<file path="config.mk">
export PLATFORM = ihp-sg13g2
export DESIGN_NAME = div_iter_unit_flat
export DESIGN_NICKNAME = d
export VERILOG_FILES = /design/src/rtl/div_iter_unit_pkg.sv /design/src/rtl/div_iter_unit_if.sv /design/src/rtl/div_restoring_step.sv /design/src/rtl/div_iter_unit.sv /design/src/flat_wrapper.sv
export SDC_FILE = /design/constraint.sdc
export NUM_CORES = 1
export LEC_CHECK = 0
export BUFFER_PORTS_ARGS = -buffer_cell sg13g2_buf_2
export CELL_PAD_IN_SITES_DETAIL_PLACEMENT = 0
export CELL_PAD_IN_SITES_GLOBAL_PLACEMENT = 1
export CORE_MARGIN = 20
export CORE_UTILIZATION = 51
export CTS_CLUSTER_DIAMETER = 150
export DETAILED_ROUTE_END_ITERATION = 6
export HOLD_SLACK_MARGIN = 0.08
export PLACE_DENSITY_LB_ADDON = 0.1
export SLEW_MARGIN = 25
export SYNTH_ARGS = -nofsm -noshare
export SYNTH_HDL_FRONTEND = slang
export SYNTH_HIERARCHICAL = 1
export SYNTH_SLANG_ARGS = --single-unit
</file>
<file path="constraint.sdc">
create_clock -name clk -period 4.71 [get_ports clk]
set_input_delay 1.413 -clock clk [delete_from_list [all_inputs] [get_ports clk]]
set_output_delay 1.413 -clock clk [all_outputs]
set_load 0.005 [all_outputs]
</file>
<file path="src/rtl/div_iter_unit_pkg.sv">
// rtl/div_iter_unit_pkg.sv - shared constants, state encoding and sign helpers for the iterative divider
//   Provides: DIV_DATA_W, DIV_ITERS, DIV_IDLE/DIV_BUSY/DIV_DONE state codes,
//   HI/LO slice bounds of the 64-bit result, div_abs and div_negate helpers.
package div_iter_unit_pkg;

    localparam int DIV_DATA_W = 32;
    localparam int DIV_ITERS  = 32;

    localparam logic [1:0] DIV_IDLE = 2'd0;
    localparam logic [1:0] DIV_BUSY = 2'd1;
    localparam logic [1:0] DIV_DONE = 2'd2;

    // result = {HI, LO} = {remainder, quotient}
    localparam int HI_MSB = 63;
    localparam int HI_LSB = 32;
    localparam int LO_MSB = 31;
    localparam int LO_LSB = 0;

    // Magnitude of an operand; the most negative value maps to 0x80000000,
    // which is exactly its magnitude when read as unsigned.
    function automatic logic [31:0] div_abs(input logic [31:0] v, input logic is_signed);
        logic [32:0] ext;
        ext = {is_signed & v[31], v};
        if (ext[32]) begin
            ext = ~ext + 33'd1;
        end
        return ext[31:0];
    endfunction

    function automatic logic [31:0] div_negate(input logic [31:0] v, input logic neg);
        return neg ? (~v + 32'd1) : v;
    endfunction

endpackage

</file>
<file path="src/rtl/div_iter_unit_if.sv">
// rtl/div_iter_unit_if.sv - EX-stage divider handshake bundle
//   master (pipeline/hazard side) drives start, signed_div, a, b, annul, hold;
//   slave (divider) drives div_stall, ready, result.
interface div_iter_unit_if;

    logic        start;
    logic        signed_div;
    logic [31:0] a;
    logic [31:0] b;
    logic        annul;
    logic        hold;
    logic        div_stall;
    logic        ready;
    logic [63:0] result;

    modport master (
        output start, signed_div, a, b, annul, hold,
        input  div_stall, ready, result
    );

    modport slave (
        input  start, signed_div, a, b, annul, hold,
        output div_stall, ready, result
    );

endinterface

</file>
<file path="src/rtl/div_restoring_step.sv">
// rtl/div_restoring_step.sv - one combinational restoring-division step
//   rem_in: partial remainder, dividend_bit: next dividend bit shifted in,
//   divisor: unsigned divisor; rem_out: next partial remainder, q_bit: quotient bit.
module div_restoring_step #(
    parameter int W = 32
) (
    input  logic [W-1:0] rem_in,
    input  logic         dividend_bit,
    input  logic [W-1:0] divisor,
    output logic [W-1:0] rem_out,
    output logic         q_bit
);

    logic [W:0]   shifted;
    logic [W-1:0] diff_lo;

    // rem_in < divisor, so the shifted value needs one extra bit and the
    // difference (when taken) always fits back into W bits.
    always_comb begin
        shifted = {rem_in, dividend_bit};
        diff_lo = shifted[W-1:0] - divisor;
        q_bit   = (shifted >= {1'b0, divisor});
        rem_out = q_bit ? diff_lo : shifted[W-1:0];
    end

endmodule

</file>
<file path="src/rtl/div_iter_unit.sv">
// rtl/div_iter_unit.sv - multi-cycle 32-bit DIV/DIVU unit for the EX stage
//   clk, rst (sync active-high); dif (slave): start, signed_div, a, b, annul, hold in;
//   div_stall, ready, result = {HI remainder, LO quotient} out.
module div_iter_unit
    import div_iter_unit_pkg::*;
#(
    parameter int DATA_W = DIV_DATA_W,
    parameter int ITERS  = DIV_ITERS
) (
    input  logic           clk,
    input  logic           rst,
    div_iter_unit_if.slave dif
);

    localparam int CNT_W = $clog2(ITERS);
    localparam logic [CNT_W-1:0] CNT_LAST = CNT_W'(ITERS - 1);

    logic [1:0]        state;
    logic [CNT_W-1:0]  cnt;
    logic [DATA_W-1:0] rem;
    logic [DATA_W-1:0] quo;      // dividend bits shift out the top, quotient bits shift in the bottom
    logic [DATA_W-1:0] dvs;
    logic              q_neg;
    logic              r_neg;
    logic [63:0]       result_q;

    logic [DATA_W-1:0] step_rem;
    logic              step_q;
    logic [DATA_W-1:0] quo_next;
    logic              b_zero;

    div_restoring_step #(.W(DATA_W)) u_step (
        .rem_in       (rem),
        .dividend_bit (quo[DATA_W-1]),
        .divisor      (dvs),
        .rem_out      (step_rem),
        .q_bit        (step_q)
    );

    assign quo_next = {quo[DATA_W-2:0], step_q};
    assign b_zero   = (dif.b == '0);

    always_ff @(posedge clk) begin
        if (rst) begin
            state    <= DIV_IDLE;
            cnt      <= '0;
            rem      <= '0;
            quo      <= '0;
            dvs      <= '0;
            q_neg    <= 1'b0;
            r_neg    <= 1'b0;
            result_q <= '0;
        end else if (dif.annul) begin
            // Kill wins over start and completion; the last result is kept.
            state <= DIV_IDLE;
        end else begin
            case (state)
                DIV_IDLE: begin
                    if (dif.start) begin
                        if (b_zero) begin
                            result_q[HI_MSB:HI_LSB] <= dif.a;
                            result_q[LO_MSB:LO_LSB] <= 32'hFFFF_FFFF;
                            state                   <= DIV_DONE;
                        end else begin
                            rem   <= '0;
                            quo   <= div_abs(dif.a, dif.signed_div);
                            dvs   <= div_abs(dif.b, dif.signed_div);
                            q_neg <= dif.signed_div & (dif.a[31] ^ dif.b[31]);
                            r_neg <= dif.signed_div & dif.a[31];
                            cnt   <= '0;
                            state <= DIV_BUSY;
                        end
                    end
                end
                DIV_BUSY: begin
                    rem <= step_rem;
                    quo <= quo_next;
                    cnt <= cnt + CNT_W'(1);
                    if (cnt == CNT_LAST) begin
                        result_q[HI_MSB:HI_LSB] <= div_negate(step_rem, r_neg);
                        result_q[LO_MSB:LO_LSB] <= div_negate(quo_next, q_neg);
                        state                   <= DIV_DONE;
                    end
                end
                DIV_DONE: begin
                    if (!dif.hold) begin
                        state <= DIV_IDLE;
                    end
                end
                default: state <= DIV_IDLE;
            endcase
        end
    end

    assign dif.div_stall = (((state == DIV_IDLE) & dif.start & ~b_zero) | (state == DIV_BUSY)) & ~dif.annul;
    assign dif.ready     = (state == DIV_DONE) & ~dif.annul;
    assign dif.result    = result_q;

endmodule
</file>
<file path="src/flat_wrapper.sv">
// flat-port wrapper written by rule: the top's interface ports become plain ports
module div_iter_unit_flat import div_iter_unit_pkg::*;
#(
    parameter int DATA_W = DIV_DATA_W,
    parameter int ITERS  = DIV_ITERS
)
  (clk, rst, dif_start, dif_signed_div, dif_a, dif_b, dif_annul, dif_hold, dif_div_stall, dif_ready, dif_result);
  div_iter_unit_if dif_i ();
  input  logic clk;
  input  logic rst;
  input wire logic [$bits(dif_i.start)-1:0] dif_start;
  input wire logic [$bits(dif_i.signed_div)-1:0] dif_signed_div;
  input wire logic [$bits(dif_i.a)-1:0] dif_a;
  input wire logic [$bits(dif_i.b)-1:0] dif_b;
  input wire logic [$bits(dif_i.annul)-1:0] dif_annul;
  input wire logic [$bits(dif_i.hold)-1:0] dif_hold;
  output wire logic [$bits(dif_i.div_stall)-1:0] dif_div_stall;
  output wire logic [$bits(dif_i.ready)-1:0] dif_ready;
  output wire logic [$bits(dif_i.result)-1:0] dif_result;
  assign dif_i.start = dif_start;
  assign dif_i.signed_div = dif_signed_div;
  assign dif_i.a = dif_a;
  assign dif_i.b = dif_b;
  assign dif_i.annul = dif_annul;
  assign dif_i.hold = dif_hold;
  assign dif_div_stall = dif_i.div_stall;
  assign dif_ready = dif_i.ready;
  assign dif_result = dif_i.result;
  div_iter_unit #(.DATA_W(DATA_W), .ITERS(ITERS)) u_core (.clk(clk), .rst(rst), .dif(dif_i));
endmodule
</file>
Word-level counts from Yosys, hierarchy flattened
Index checks and enable logic that the tools add are counted.
- bits in registers: 169
- bits of input ports: 70
- output and inout port bits: 66
- logic and storage cells: 69
- add/sub/neg operators: 6
- magnitude comparators: 1
- equality and inequality tests: 8
- multiplexer cells: 23
- bitwise logic cells: 15
- reduce and logical (&&, ||, !) cells: 8
- operators with widths (cell ; count):
    $mux 32 ; 9
    $mux 64 ; 3
    $add 32x1->32 const B ; 4
    $not 32->32 ; 4
    $pmux 32 s2 ; 2
    $pmux 64 s2 ; 1
    $ge 33x32->1 ; 1
    $logic_not 32->1 ; 1
    $sub 32x32->32 ; 1
    $mux 5 ; 2
    $pmux 5 s2 ; 1
    $mux 2 ; 4
    $reduce_and 4->1 ; 2
    $and 1x1->1 ; 7
    $ne 2x2->1 const B ; 3
    $pmux 2 s3 ; 1
    $add 5x1->5 const B ; 1
    $eq 5x5->1 const B ; 1
    $reduce_and 5->1 ; 1
    $ne 2x1->1 const B ; 2
    $reduce_and 3->1 ; 1
    $eq 2x1->1 const B ; 1
    $eq 2x2->1 const B ; 1
    $logic_not 2->1 ; 1
    other kinds (5) ; 6

Logic depth before layout (Yosys ltp)
Gate-level depths: netlist (run 1).
- depth after elaboration: 7
- mapped depth: 24
- mapped depth without buffers: 18

Cells and area by module
The synthesis (run 1) kept the hierarchy.
- modules (own cells, without submodules) (module ; times used ; cells an instance ; area each (µm²)):
    div_iter_unit ; 1 ; 1357 ; 19633.5
    div_restoring_step ; 1 ; 398 ; 4296.3

Worst setup path after synthesis (run 1)
Ideal clock, no wire load.
- path kind: input port to output port
- from: input dif_b[9]
- to: output dif_div_stall
- data arrival time: 2.372 ns
- setup slack: 0.925 ns
- stages: 8
- path buffers: 3
- path through: or4_1 -> or3_1 -> buf_2 -> nor3_1 -> a21o_1 -> buf_2 -> inv_2 -> buf_1
- cells in the longest elaborated chain, start to end: 5
- ends and longest elaborated chain (item ; RTL line ; text):
    start: declaration ; flat_wrapper.sv:14 ; input wire logic [$bits(dif_i.b)-1:0] dif_b;
    $logic_not 32->1 ; div_iter_unit.sv:41 ; assign b_zero = (dif.b == '0);
    $not 1->1 (no line) ; n/a ;
    $and 1x1->1 ; div_iter_unit.sv:95 ; assign dif.div_stall = (((state == DIV_IDLE) & dif.start & ~b_zero) | (state == DIV_BUSY)) & ~dif.annul;
    $or 1x1->1 ; div_iter_unit.sv:95 ;
    $and 1x1->1 ; div_iter_unit.sv:95 ;
    end: declaration ; flat_wrapper.sv:17 ; output wire logic [$bits(dif_i.div_stall)-1:0] dif_div_stall;
Every way passes these cells.

Final worst setup path (run 1)
- from: input dif_b[0]
- to: output dif_div_stall
The elaborated chain is that of the path after synthesis.

==> results of run 1 <==
per-layer routing:
| layer | global-route usage (%) | vias to the layer above | wire (um) |
|---|---|---|---|
| Metal4 | 0 | 2 | 1320 |
| Metal2 | 25.5 | 5835 | 27600 |
| Metal5 | 0 | - | 1 |
| Metal3 | 16.5 | 247 | 23300 |
| Metal1 | - | 6699 | - |
metrics by stage:
step                      cell area (um^2)  util [%]  hold WS [ns]  setup slack [ns]  total power, mW
after detailed placement             25800      56.5         0.281             0.697             2.47
final                                27400      59.9         0.288             0.686             3.97
after global routing                 27400      59.9         0.304             0.582             4.10
after CTS                            27400      59.9         0.289             0.685             3.98
after global placement               25800      56.5         0.277             0.702             2.46
after floorplan                      25100         -         0.271             0.925             2.35
worst paths after layout:
| path | slack [ns] | endpoint | start |
|---|---|---|---|
| max | 0.69 | dif_div_stall | dif_b[0] |
| min | 0.29 | u_core/dif.result[52] | u_core/dif.result[52] |
| max reg2reg | 0.87 | u_core/dif.result[52] | u_core/rem[18] |
| min reg2reg | 0.29 | u_core/dif.result[52] | u_core/dif.result[52] |
synth_stat cells:
cell and count:
and3_1 12, nor4_2 7, nand2b_2 1, inv_1 56, nor3_2 2, nand3b_1 14
or2_1 22, nand4_1 40, nor4_1 32, a21o_1 18, and2_1 32, nand3_1 126
a21o_2 1, xor2_1 58, buf_4 13, inv_2 1, dfrbpq_1 169, buf_8 11
buf_1 128, buf_16 3, nor2b_1 35, nand2_2 20, a21oi_1 175, nor2_1 105
nand2_1 151, nor3_1 64, or3_1 19, a221oi_1 27, nand2b_1 52, and4_2 1
and4_1 9, tiehi 1, o21ai_1 195, a22oi_1 9, nor2b_2 2, or4_1 16
buf_2 10, xnor2_1 110, mux2_1 7, inv_16 1
sequential cells by signal, indices dropped and copies added, names as in the netlist:
signal and flops:
u_core/quo 32, u_core/dif.result 64, u_core/q_neg 1, u_core/cnt 5
u_core/rem 32, u_core/dvs 32, u_core/r_neg 1, u_core/state 2
power groups by stage:
stage / registers (mW) / clock network, mW / logic (mW)
after global placement: 2.04 / 0 / 0.419
after global routing: 2.03 / 1.60 / 0.477
final: 2.02 / 1.51 / 0.430
after CTS: 2.02 / 1.53 / 0.425
after floorplan: 2.02 / 0 / 0.330
after detailed placement: 2.04 / 0 / 0.424
cell families (layout without fill, tap and decap cells):
family | Yosys count | in the layout | synth area share [%]
flip-flops | 169 | 169 | 34.6
multiplexers | 7 | 7 | 0.531
AND/OR/NAND/NOR | 762 | 762 | 29.4
other | 1 | 169 | 0.0303
AO/OA/AOI/OAI | 425 | 425 | 17.1
buffers and inverters | 223 | 397 | 8.15
XOR/XNOR | 168 | 168 | 10.2
worst register-to-register path: cells and delay by family (launching register included):
kind / cells / stage delay (ns)
compound gates: 5 / 0.49
xor+xnor: 2 / 0.29
buf+inv: 5 / 0.70
flops: 1 / 0.27
simple gates: 10 / 1.98
final cells by class:
| cell class | instances | area, um^2 |
|---|---|---|
| fillers | 2606 | 18300 |
| clock buffers | 49 | 1500 |
| inverters | 58 | 347 |
| tie cells | 169 | 1230 |
| flip-flops and latches | 169 | 8280 |
| repair buffers | 281 | 2290 |
| multi-input cells | 1362 | 13700 |
| clock inverters | 9 | 49.0 |
==> results by group, run 1 <==
STA
  • Final worst-path cycle share: 85.4%
  • Max-fanout violation count: 1
  • Hold Vio Cnt, Final: 0
  • Post-route setup TNS: 0 ns
  • RSZ-0062 raised after global routing: no
  • Slew @ Worst Pin: 0.433 ns
  • Clock period minus worst slack: 4.02 ns
  • Worst Skew: 0.0194 ns
  • Final setup violation count: 0
  • Max-slew headroom: 82.7%
  • Max Clk Rate: 0.249 GHz
  • Slew Viols, Final: 0

Synthesis
  • Syn. warnings: 5
  • Top cell type's share of synthesized area: 34.6%
  • Synth Register Bits: 169
  • Mapped Cells: 1755
  • Syn_area_per_cell: 13.6 um^2
  • Main area contributors after synthesis: dfrbpq_1 (35%), o21ai_1 (7.4%), xnor2_1 (6.7%)
  • Synth Cell Area: 0.0239 mm^2
  • Sequential cell area fraction in the yosys report: 34.6%
  • Synth cell types: 40
  • Leading area contributor after synthesis: dfrbpq_1

Die
  • Die W: 257 um
  • Die Ht: 257 um
  • Ports: 136
  • Placement row count: 56
  • Die ar.: 0.0659 mm^2
  • Starting Density: 52.3%
  • Tap cells: 0
  • Core region area: 0.0457 mm^2

Power and ir drop
  • Combinational share of power: 10.8%
  • Leak: 1260 nW
  • Power per Cell Area: 145 mW/mm^2
  • Sequential share of power: 51.0%
  • Clock power share: 38.1%
  • Sw frac: 20.1%
  • VDD IR max: 5.03 mV
  • Switching power: 797 uW
  • P_int: 3.17 mW

Route
  • TritonRoute pass-1 iters: 4
  • Drt wl/cell: 24.9 um
  • Initial DRC count: 699
  • Routed Antenna Nets: 0
  • Routed vias: 12800
  • Total wire length: 52.2 mm
  • DRC viols: 0
  • Vias per inst: 6.10

Setup path
  • Worst path depth: 7
  • Total buffers and inverters traversed by the critical path: 3
  • WP data arrival: 2.61 ns
  • Critical-path top delay cell: or4_1
  • CP delay by family, top: simple AND/OR/NAND/NOR gates
  • Reg2reg path depth: 22
  • Setup crit start kind: input pin
  • Worst EP required: 3.30 ns
  • Crit Path Max Fanout: 6
  • CP Capture Type: output pin
  • Worst setup path class: input pin to output pin
  • Worst path max stage delay: 0.29 ns
  • CP Cell Sequence: buf_2, or4_1, or4_1, nor3_1, a21o_1, inv_2, buf_2

Placement
  • I/O Buffers: 135
  • GP Congestion: 0.517
  • Detailed placer's ending HPWL: 42.4 mm
  • Dpl cells: 2039

Final layout
  • Fin nets: 2160
  • Share of post-route cells with drive strength above 1: 10.5%
  • Most common cell after layout, fill and taps aside: o21ai_1
  • Commonest non-fill, non-tap cells in the layout: o21ai_1 (195), a21oi_1 (175), dfrbpq_1 (169), tiehi (169), nand2_1 (151)
  • Final Non-Filler Cells: 2097
  • Ant diodes: 0
  • P&R area growth vs syn: 14.4%

Clock network
  • Root Driver: buf_8
  • Hold Buf Count CTS: 0
  • Clock sink count: 169
  • H-tree levels: 5
  • CTS tree: done
  • # Post-CTS Setup Buffers: 0
  • Clock transition at path regs: 0.03 ns
  • Worst skew pair latency: 0.38 ns
  • Post-CTS sizing: 0
  • Maximum buffer depth of the clock tree: 3
  • Total CTS buffers: 49

Min path
  • Hold Path Stages: 2
  • Min-Delay Path Class: register to register

GRT
  • GR Overflow Total: 0
  • First-pass GRT wire length: 80.8 mm
  • Overall routing resource usage: 10.3%
  • Number of global-route vias before repair: 12500
  • Largest net degree at the start of global routing: 17
  • Initial antenna violation count: 0

Status
  • Failing checks: fanout limit
  • Status: complete, but fails checks

Job
  • Total of max-cap violations: 0
(Power assumes the default switching activity.)
==> run 2: changes to the inputs <==
- RECOVER_POWER: default -> 100
==> run 2 against run 1 <==
Against the previous run: the run still ends with fanout limit unresolved; non-clock buffer count stayed put; clock power barely moved; via count up 0.15%; final area down 0.59%; sequential power about the same; sequential share of layout area up 0.18 points; sequential cell count is the same; setup slack worse by 0.11 ns; power about the same; clock skew barely moved; largest cell class unchanged; largest power group unchanged.
==> results by group, run 2 (synthesized netlist as in run 1, its figures left out) <==
STA
  • Post-route setup TNS: 0 ns (unchanged)
  • Slew Viols, Final: 0 (unchanged)
  • Slew @ Worst Pin: 0.571 ns (was 0.433 ns)
  • Hold Vio Cnt, Final: 0 (unchanged)
  • Max Clk Rate: 0.242 GHz (was 0.249 GHz)
  • Clock period minus worst slack: 4.13 ns (was 4.02 ns)
  • Final setup violation count: 0 (unchanged)
  • Final worst-path cycle share: 87.8% (was 85.4%)
  • RSZ-0062 raised after global routing: no (unchanged)
  • Max-slew headroom: 77.2% (was 82.7%)
  • Worst Skew: 0.0190 ns (was 0.0194 ns)
  • Worst hold margin: 0.286 ns (was 0.288 ns)
  • Max-fanout violation count: 1 (unchanged)

Min path
  • Worst hold path startpoint: u_core/dif.result[52] (unchanged)
  • WHS Endpoint: u_core/dif.result[52] (unchanged)
  • Min-Delay Path Class: register to register (unchanged)
  • Hold Path Stages: 2 (unchanged)

Setup path
  • Worst setup path class: input pin to output pin (unchanged)
  • Setup crit start kind: input pin (unchanged)
  • Reg2reg path depth: 22 (unchanged)
  • Launch point of the worst reg-to-reg path: u_core/rem[18] (unchanged)
  • CP Cell Sequence: buf_1, nor4_1, nand2_1, nor3_1, a21o_1, inv_1, buf_1 (was buf_2, or4_1, or4_1, nor3_1, a21o_1, inv_2, buf_2)
  • Reg2reg end: u_core/dif.result[52] (unchanged)
  • Worst EP required: 3.30 ns (about the same)
  • Crit Path Max Fanout: 5 (was 6)
  • Critical-path top delay cell: nor4_1 (was or4_1)
  • WP data arrival: 2.72 ns (was 2.61 ns)
  • FF-to-FF setup slack: 0.85 ns (was 0.87 ns)
  • Worst path max stage delay: 0.46 ns (was 0.29 ns)
  • CP Capture Type: output pin (unchanged)
  • Top cell by count, worst path: buf_1

Power and ir drop
  • Overall power: 3.97 mW (about the same)
  • VDD IR max: 5.03 mV (about the same)
  • Leak: 1260 nW (about the same)
  • Power per Cell Area: 146 mW/mm^2 (was 145 mW/mm^2)

Final layout
  • Design Area, Final: 0.0272 mm^2 (was 0.0274 mm^2)
  • P&R area growth vs syn: 13.8% (was 14.4%)
  • Commonest non-fill, non-tap cells in the layout: buf_1 (213), o21ai_1 (195), a21oi_1 (175) (was o21ai_1 (195), a21oi_1 (175), dfrbpq_1 (169), tiehi (169), nand2_1 (151))
  • Share of post-route cells with drive strength above 1: 7.06% (was 10.5%)
  • Final Non-Filler Cells: 2097 (unchanged)
  • Most common cell after layout, fill and taps aside: buf_1 (was o21ai_1)
  • Ant diodes: 0 (unchanged)
  • Fillcell total: 2633 (was 2606)
  • Fin nets: 2160 (unchanged)
  • Max reg flops: 64 (unchanged)

Placement
  • GP Congestion: 0.517 (unchanged)
  • Dpl cells: 2039 (unchanged)
  • I/O Buffers: 135 (unchanged)
  • Cell area after placement: 0.0258 mm^2 (unchanged)
  • Detailed placer's ending HPWL: 42.4 mm (unchanged)

Route
  • DRC viols: 0 (unchanged)
  • Drt wl/cell: 24.8 um (was 24.9 um)
  • Total wire length: 52.0 mm (was 52.2 mm)
  • Routed vias: 12800 (about the same)
  • Initial DRC count: 722 (was 699)
  • TritonRoute pass-1 iters: 4 (unchanged)
  • Vias per inst: 6.10 (about the same)
  • Routed Antenna Nets: 0 (unchanged)

Clock network
  • Post-CTS sizing: 0 (unchanged)
  • Clock transition at path regs: 0.03 ns (about the same)
  • # Post-CTS Setup Buffers: 0 (unchanged)
  • Worst skew pair latency: 0.38 ns (about the same)
  • Clock sink count: 169 (unchanged)
  • Maximum buffer depth of the clock tree: 3 (unchanged)
  • H-tree levels: 5 (unchanged)
  • Hold Buf Count CTS: 0 (unchanged)
  • CTS tree: done (unchanged)
  • Root Driver: buf_8 (unchanged)
  • Total CTS buffers: 49 (unchanged)

Status
  • Failing checks: fanout limit (unchanged)
  • Status: complete, but fails checks (unchanged)

GRT
  • Overall routing resource usage: 10.3% (unchanged)
  • Number of global-route vias before repair: 12500 (unchanged)
  • First-pass GRT wire length: 80.8 mm (unchanged)
  • Largest net degree at the start of global routing: 17 (unchanged)
  • Initial antenna violation count: 0 (unchanged)
  • GR Overflow Total: 0 (unchanged)

Die
  • Core region area: 0.0457 mm^2 (unchanged)
  • Die ar.: 0.0659 mm^2 (unchanged)
  • Placement row count: 56 (unchanged)
  • Die Ht: 257 um (unchanged)
  • Starting Density: 52.3% (unchanged)
  • Ports: 136 (unchanged)
  • Tap cells: 0 (unchanged)
  • Die W: 257 um (unchanged)

Job
  • Total of max-cap violations: 0 (unchanged)
[run 2: worst max path at each step]
stage | start | to | slack (ns) | depth (start not counted)
final | dif_b[23] | dif_div_stall | 0.58 | 7
after global routing | dif_b[23] | dif_div_stall | 0.42 | 7
after CTS | dif_b[0] | dif_div_stall | 0.69 | 7
after detailed placement | dif_b[0] | dif_div_stall | 0.70 | 7
after global placement | dif_b[0] | dif_div_stall | 0.70 | 7
after floorplan | dif_b[9] | dif_div_stall | 0.93 | 8
[run 2: final cells by class]
type	count	area [um^2]	share of cell area, %
flip-flops and latches	169	8280	30.4
inverters	58	345	1.27
clock inverters	9	49.0	0.180
clock buffers	49	1500	5.53
tie cells	169	1230	4.51
multi-input cells	1362	13700	50.2
repair buffers	281	2160	7.94
[run 2: per-layer routing]
layer,GRT usage (%),vias up,wire (um)
Metal1,-,6698,-
Metal2,25.5,5846,27300
Metal3,16.5,256,23200
Metal4,0,2,1520
Metal5,0,-,10
[run 2: report_power, final]
part,internal [mW],switching [mW]
clock,1.01,0.498
sequential,1.99,0.0344
combinational,0.165,0.264
[run 2: worst max-delay path, delay by kind of cell]
family	cells	cell delay, ns
AND/OR/NAND/NOR	3	0.70
buffers and inverters	3	0.38
AO/OA/AOI/OAI	1	0.23
[run 2: stage by stage]
stage	setup slack [ns]	utilization [%]
global placement	0.702	56.5
detailed placement	0.697	56.5
floorplan	0.925	-
global route	0.416	59.5
finish	0.576	59.5
CTS	0.685	59.9
==> run 3: changes to the inputs <==
- BUFFER_PORTS_ARGS: -buffer_cell sg13g2_buf_2 -> default
- CORE_UTILIZATION: 51 -> 54
- DONT_BUFFER_PORTS: default -> 1
==> run 3 against run 2 <==
Against the previous run: the flow still finishes with violations (fanout limit); register-to-register slack lost 0.08 ns; clock-buffer cell count did not move; sequential power about the same; clock power about the same; worst hold slack better by 0.019 ns; setup slack improved by 0.19 ns; first-iteration DRC count up 14%; die area is 4.7% lower; critical endpoint is now u_core/dif.result[56]; highest routed layer is now Metal4.
==> results by group, run 3 (synthesized netlist as in run 1, its figures left out) <==
Job
  • Total of max-cap violations: 0 (unchanged)

STA
  • Hold Vio Cnt, Final: 0 (unchanged)
  • Clock period minus worst slack: 3.94 ns (was 4.13 ns)
  • Max Clk Rate: 0.254 GHz (was 0.242 GHz)
  • Final worst-path cycle share: 83.7% (was 87.8%)
  • RSZ-0062 raised after global routing: no (unchanged)
  • Final worst slack: 0.766 ns (was 0.576 ns)
  • Slew Viols, Final: 0 (unchanged)
  • Worst Skew: 0.0103 ns (was 0.0190 ns)
  • Max-slew headroom: 63.4% (was 77.2%)
  • Post-route setup TNS: 0 ns (unchanged)
  • Max-fanout violation count: 1 (unchanged)
  • Worst hold margin: 0.304 ns (was 0.286 ns)
  • Slew @ Worst Pin: 0.917 ns (was 0.571 ns)
  • Final setup violation count: 0 (unchanged)

GRT
  • Overall routing resource usage: 10.9% (was 10.3%)
  • GR Overflow Total: 0 (unchanged)
  • Initial antenna violation count: 0 (unchanged)
  • Largest net degree at the start of global routing: 98 (was 17)
  • Number of global-route vias before repair: 12000 (was 12500)
  • First-pass GRT wire length: 80.8 mm (about the same)

Final layout
  • Max reg flops: 64 (unchanged)
  • Fin nets: 2009 (was 2160)
  • Most common cell after layout, fill and taps aside: o21ai_1 (was buf_1)
  • Design Area, Final: 0.0260 mm^2 (was 0.0272 mm^2)
  • P&R area growth vs syn: 8.58% (was 13.8%)
  • Commonest non-fill, non-tap cells in the layout: o21ai_1 (195), a21oi_1 (175), dfrbpq_1 (169), tiehi (169), nand2_1 (156) (was buf_1 (213), o21ai_1 (195), a21oi_1 (175))
  • Share of post-route cells with drive strength above 1: 3.85% (was 7.06%)
  • Ant diodes: 0 (unchanged)

Route
  • DRC viols: 0 (unchanged)
  • Drt wl/cell: 27.0 um (was 24.8 um)
  • Routed Antenna Nets: 0 (unchanged)
  • Vias per inst: 6.47 (was 6.10)
  • TritonRoute pass-1 iters: 5 (was 4)
  • Metal2 wire length: 26.9 mm (was 27.3 mm)
  • Initial DRC count: 824 (was 722)
  • Routed vias: 12600 (was 12800)
  • Metal4 Wirelength: 2.20 mm (was 1.52 mm)
  • Total wire length: 52.5 mm (was 52.0 mm)
  • WL Metal3: 23.4 mm (was 23.2 mm)

Placement
  • Worst slack, placed: 0.875 ns (was 0.697 ns)
  • GP Congestion: 0.514 (was 0.517)
  • Cell area after placement: 0.0245 mm^2 (was 0.0258 mm^2)
  • Detailed placer's ending HPWL: 41.4 mm (was 42.4 mm)
  • I/O Buffers: 0 (was 135)

Clock network
  • Total CTS buffers: 49 (unchanged)
  • H-tree levels: 5 (unchanged)
  • Maximum buffer depth of the clock tree: 3 (unchanged)
  • Clock sink count: 169 (unchanged)
  • Post-CTS sizing: 0 (unchanged)
  • Clock transition at path regs: 0.03 ns (about the same)
  • Root Driver: buf_8 (unchanged)
  • CTS tree: done (unchanged)
  • # Post-CTS Setup Buffers: 0 (unchanged)
  • Hold Buf Count CTS: 0 (unchanged)
  • Worst skew pair latency: 0.37 ns (was 0.38 ns)

Power and ir drop
  • Leak: 1160 nW (was 1260 nW)
  • Overall power: 3.93 mW (was 3.97 mW)
  • Power per Cell Area: 151 mW/mm^2 (was 146 mW/mm^2)
  • VDD IR max: 3.81 mV (was 5.03 mV)

Min path
  • Min-Delay Path Class: register to register (unchanged)

Status
  • Failing checks: fanout limit (unchanged)
  • Status: complete, but fails checks (unchanged)

Die
  • Ports: 136 (unchanged)
  • Tap cells: 0 (unchanged)
  • Placement row count: 54 (was 56)
  • Core region area: 0.0429 mm^2 (was 0.0457 mm^2)
  • Die W: 251 um (was 257 um)
  • Die ar.: 0.0628 mm^2 (was 0.0659 mm^2)
  • Die Ht: 251 um (was 257 um)
  • Starting Density: 55.8% (was 52.3%)

Setup path
  • WP data arrival: 4.20 ns (was 2.72 ns)
  • CP Capture Type: register (was output pin)
  • Worst setup path class: register to register (was input pin to output pin)
  • Crit Path Max Fanout: 8 (was 5)
  • Worst EP required: 4.96 ns (was 3.30 ns)
  • Setup crit start kind: register (was input pin)
## run 3: changes by cell type in the layout (fill, tap and decap cells not counted)
cell / previous run / this run
buf_1: 213 / 130
buf_2: 68 / 0
nand2_1: 152 / 156
nand2_2: 19 / 15
nor3_1: 64 / 65
nor3_2: 2 / 1
## run 3: metal layers
metal / vias to the layer above / share of wire [%] / GRT usage, %
Metal1: 6395 / - / -
Metal2: 5822 / 51 / 27.1
Metal3: 376 / 45 / 17.3
Metal4: 0 / 4.2 / 0.105
Metal5: - / 0 / 0
## run 3: metrics by stage
stage	std cells	utilization (%)
finish	1946	60.5
CTS	1946	60.7
global placement	1888	57.1
global route	1946	60.5
floorplan	1923	-
detailed placement	1888	57.1
## run 3: critical path, stage by stage, from the launching register on
cell and delay, ns:
dfrbpq_1 0.24, nand2b_1 0.10, and3_1 0.11, nor4_1 0.27, o21ai_1 0.23, nand4_1 0.10
nand4_1 0.19, nand3b_1 0.11, a22oi_1 0.08, or2_1 0.30, inv_16 0.06, buf_1 0.15
buf_1 0.22, nand2_1 0.10, xnor2_1 0.17, nor4_1 0.32, nand4_1 0.22, buf_1 0.20
buf_1 0.18, nor2_1 0.10, mux2_1 0.18, o21ai_1 0.11, a21oi_1 0.08
## run 3: worst paths after layout
kind | from | endpoint | slack [ns] | cells after the start
max | u_core/rem[1] | u_core/dif.result[56] | 0.77 | 22
min | u_core/rem[17] | u_core/rem[17] | 0.30 | 2
max reg2reg | u_core/rem[1] | u_core/dif.result[56] | 0.77 | 22
min reg2reg | u_core/rem[17] | u_core/rem[17] | 0.30 | 2
## run 3: final cells by class
cell class	instances	area, um^2
Fill cell	2388	16900
Multi-Input combinational cell	1362	13600
Sequential cell	169	8280
Clock buffer	49	1500
Tie cell	169	1230
Timing Repair Buffer	130	943
Inverter	58	345
Clock inverter	9	49.0
## run 3: power breakdown
part	switching [mW]	internal [mW]	total [mW]
registers	0.0345	1.99	2.02
logic	0.231	0.149	0.380
clock network	0.512	1.01	1.53
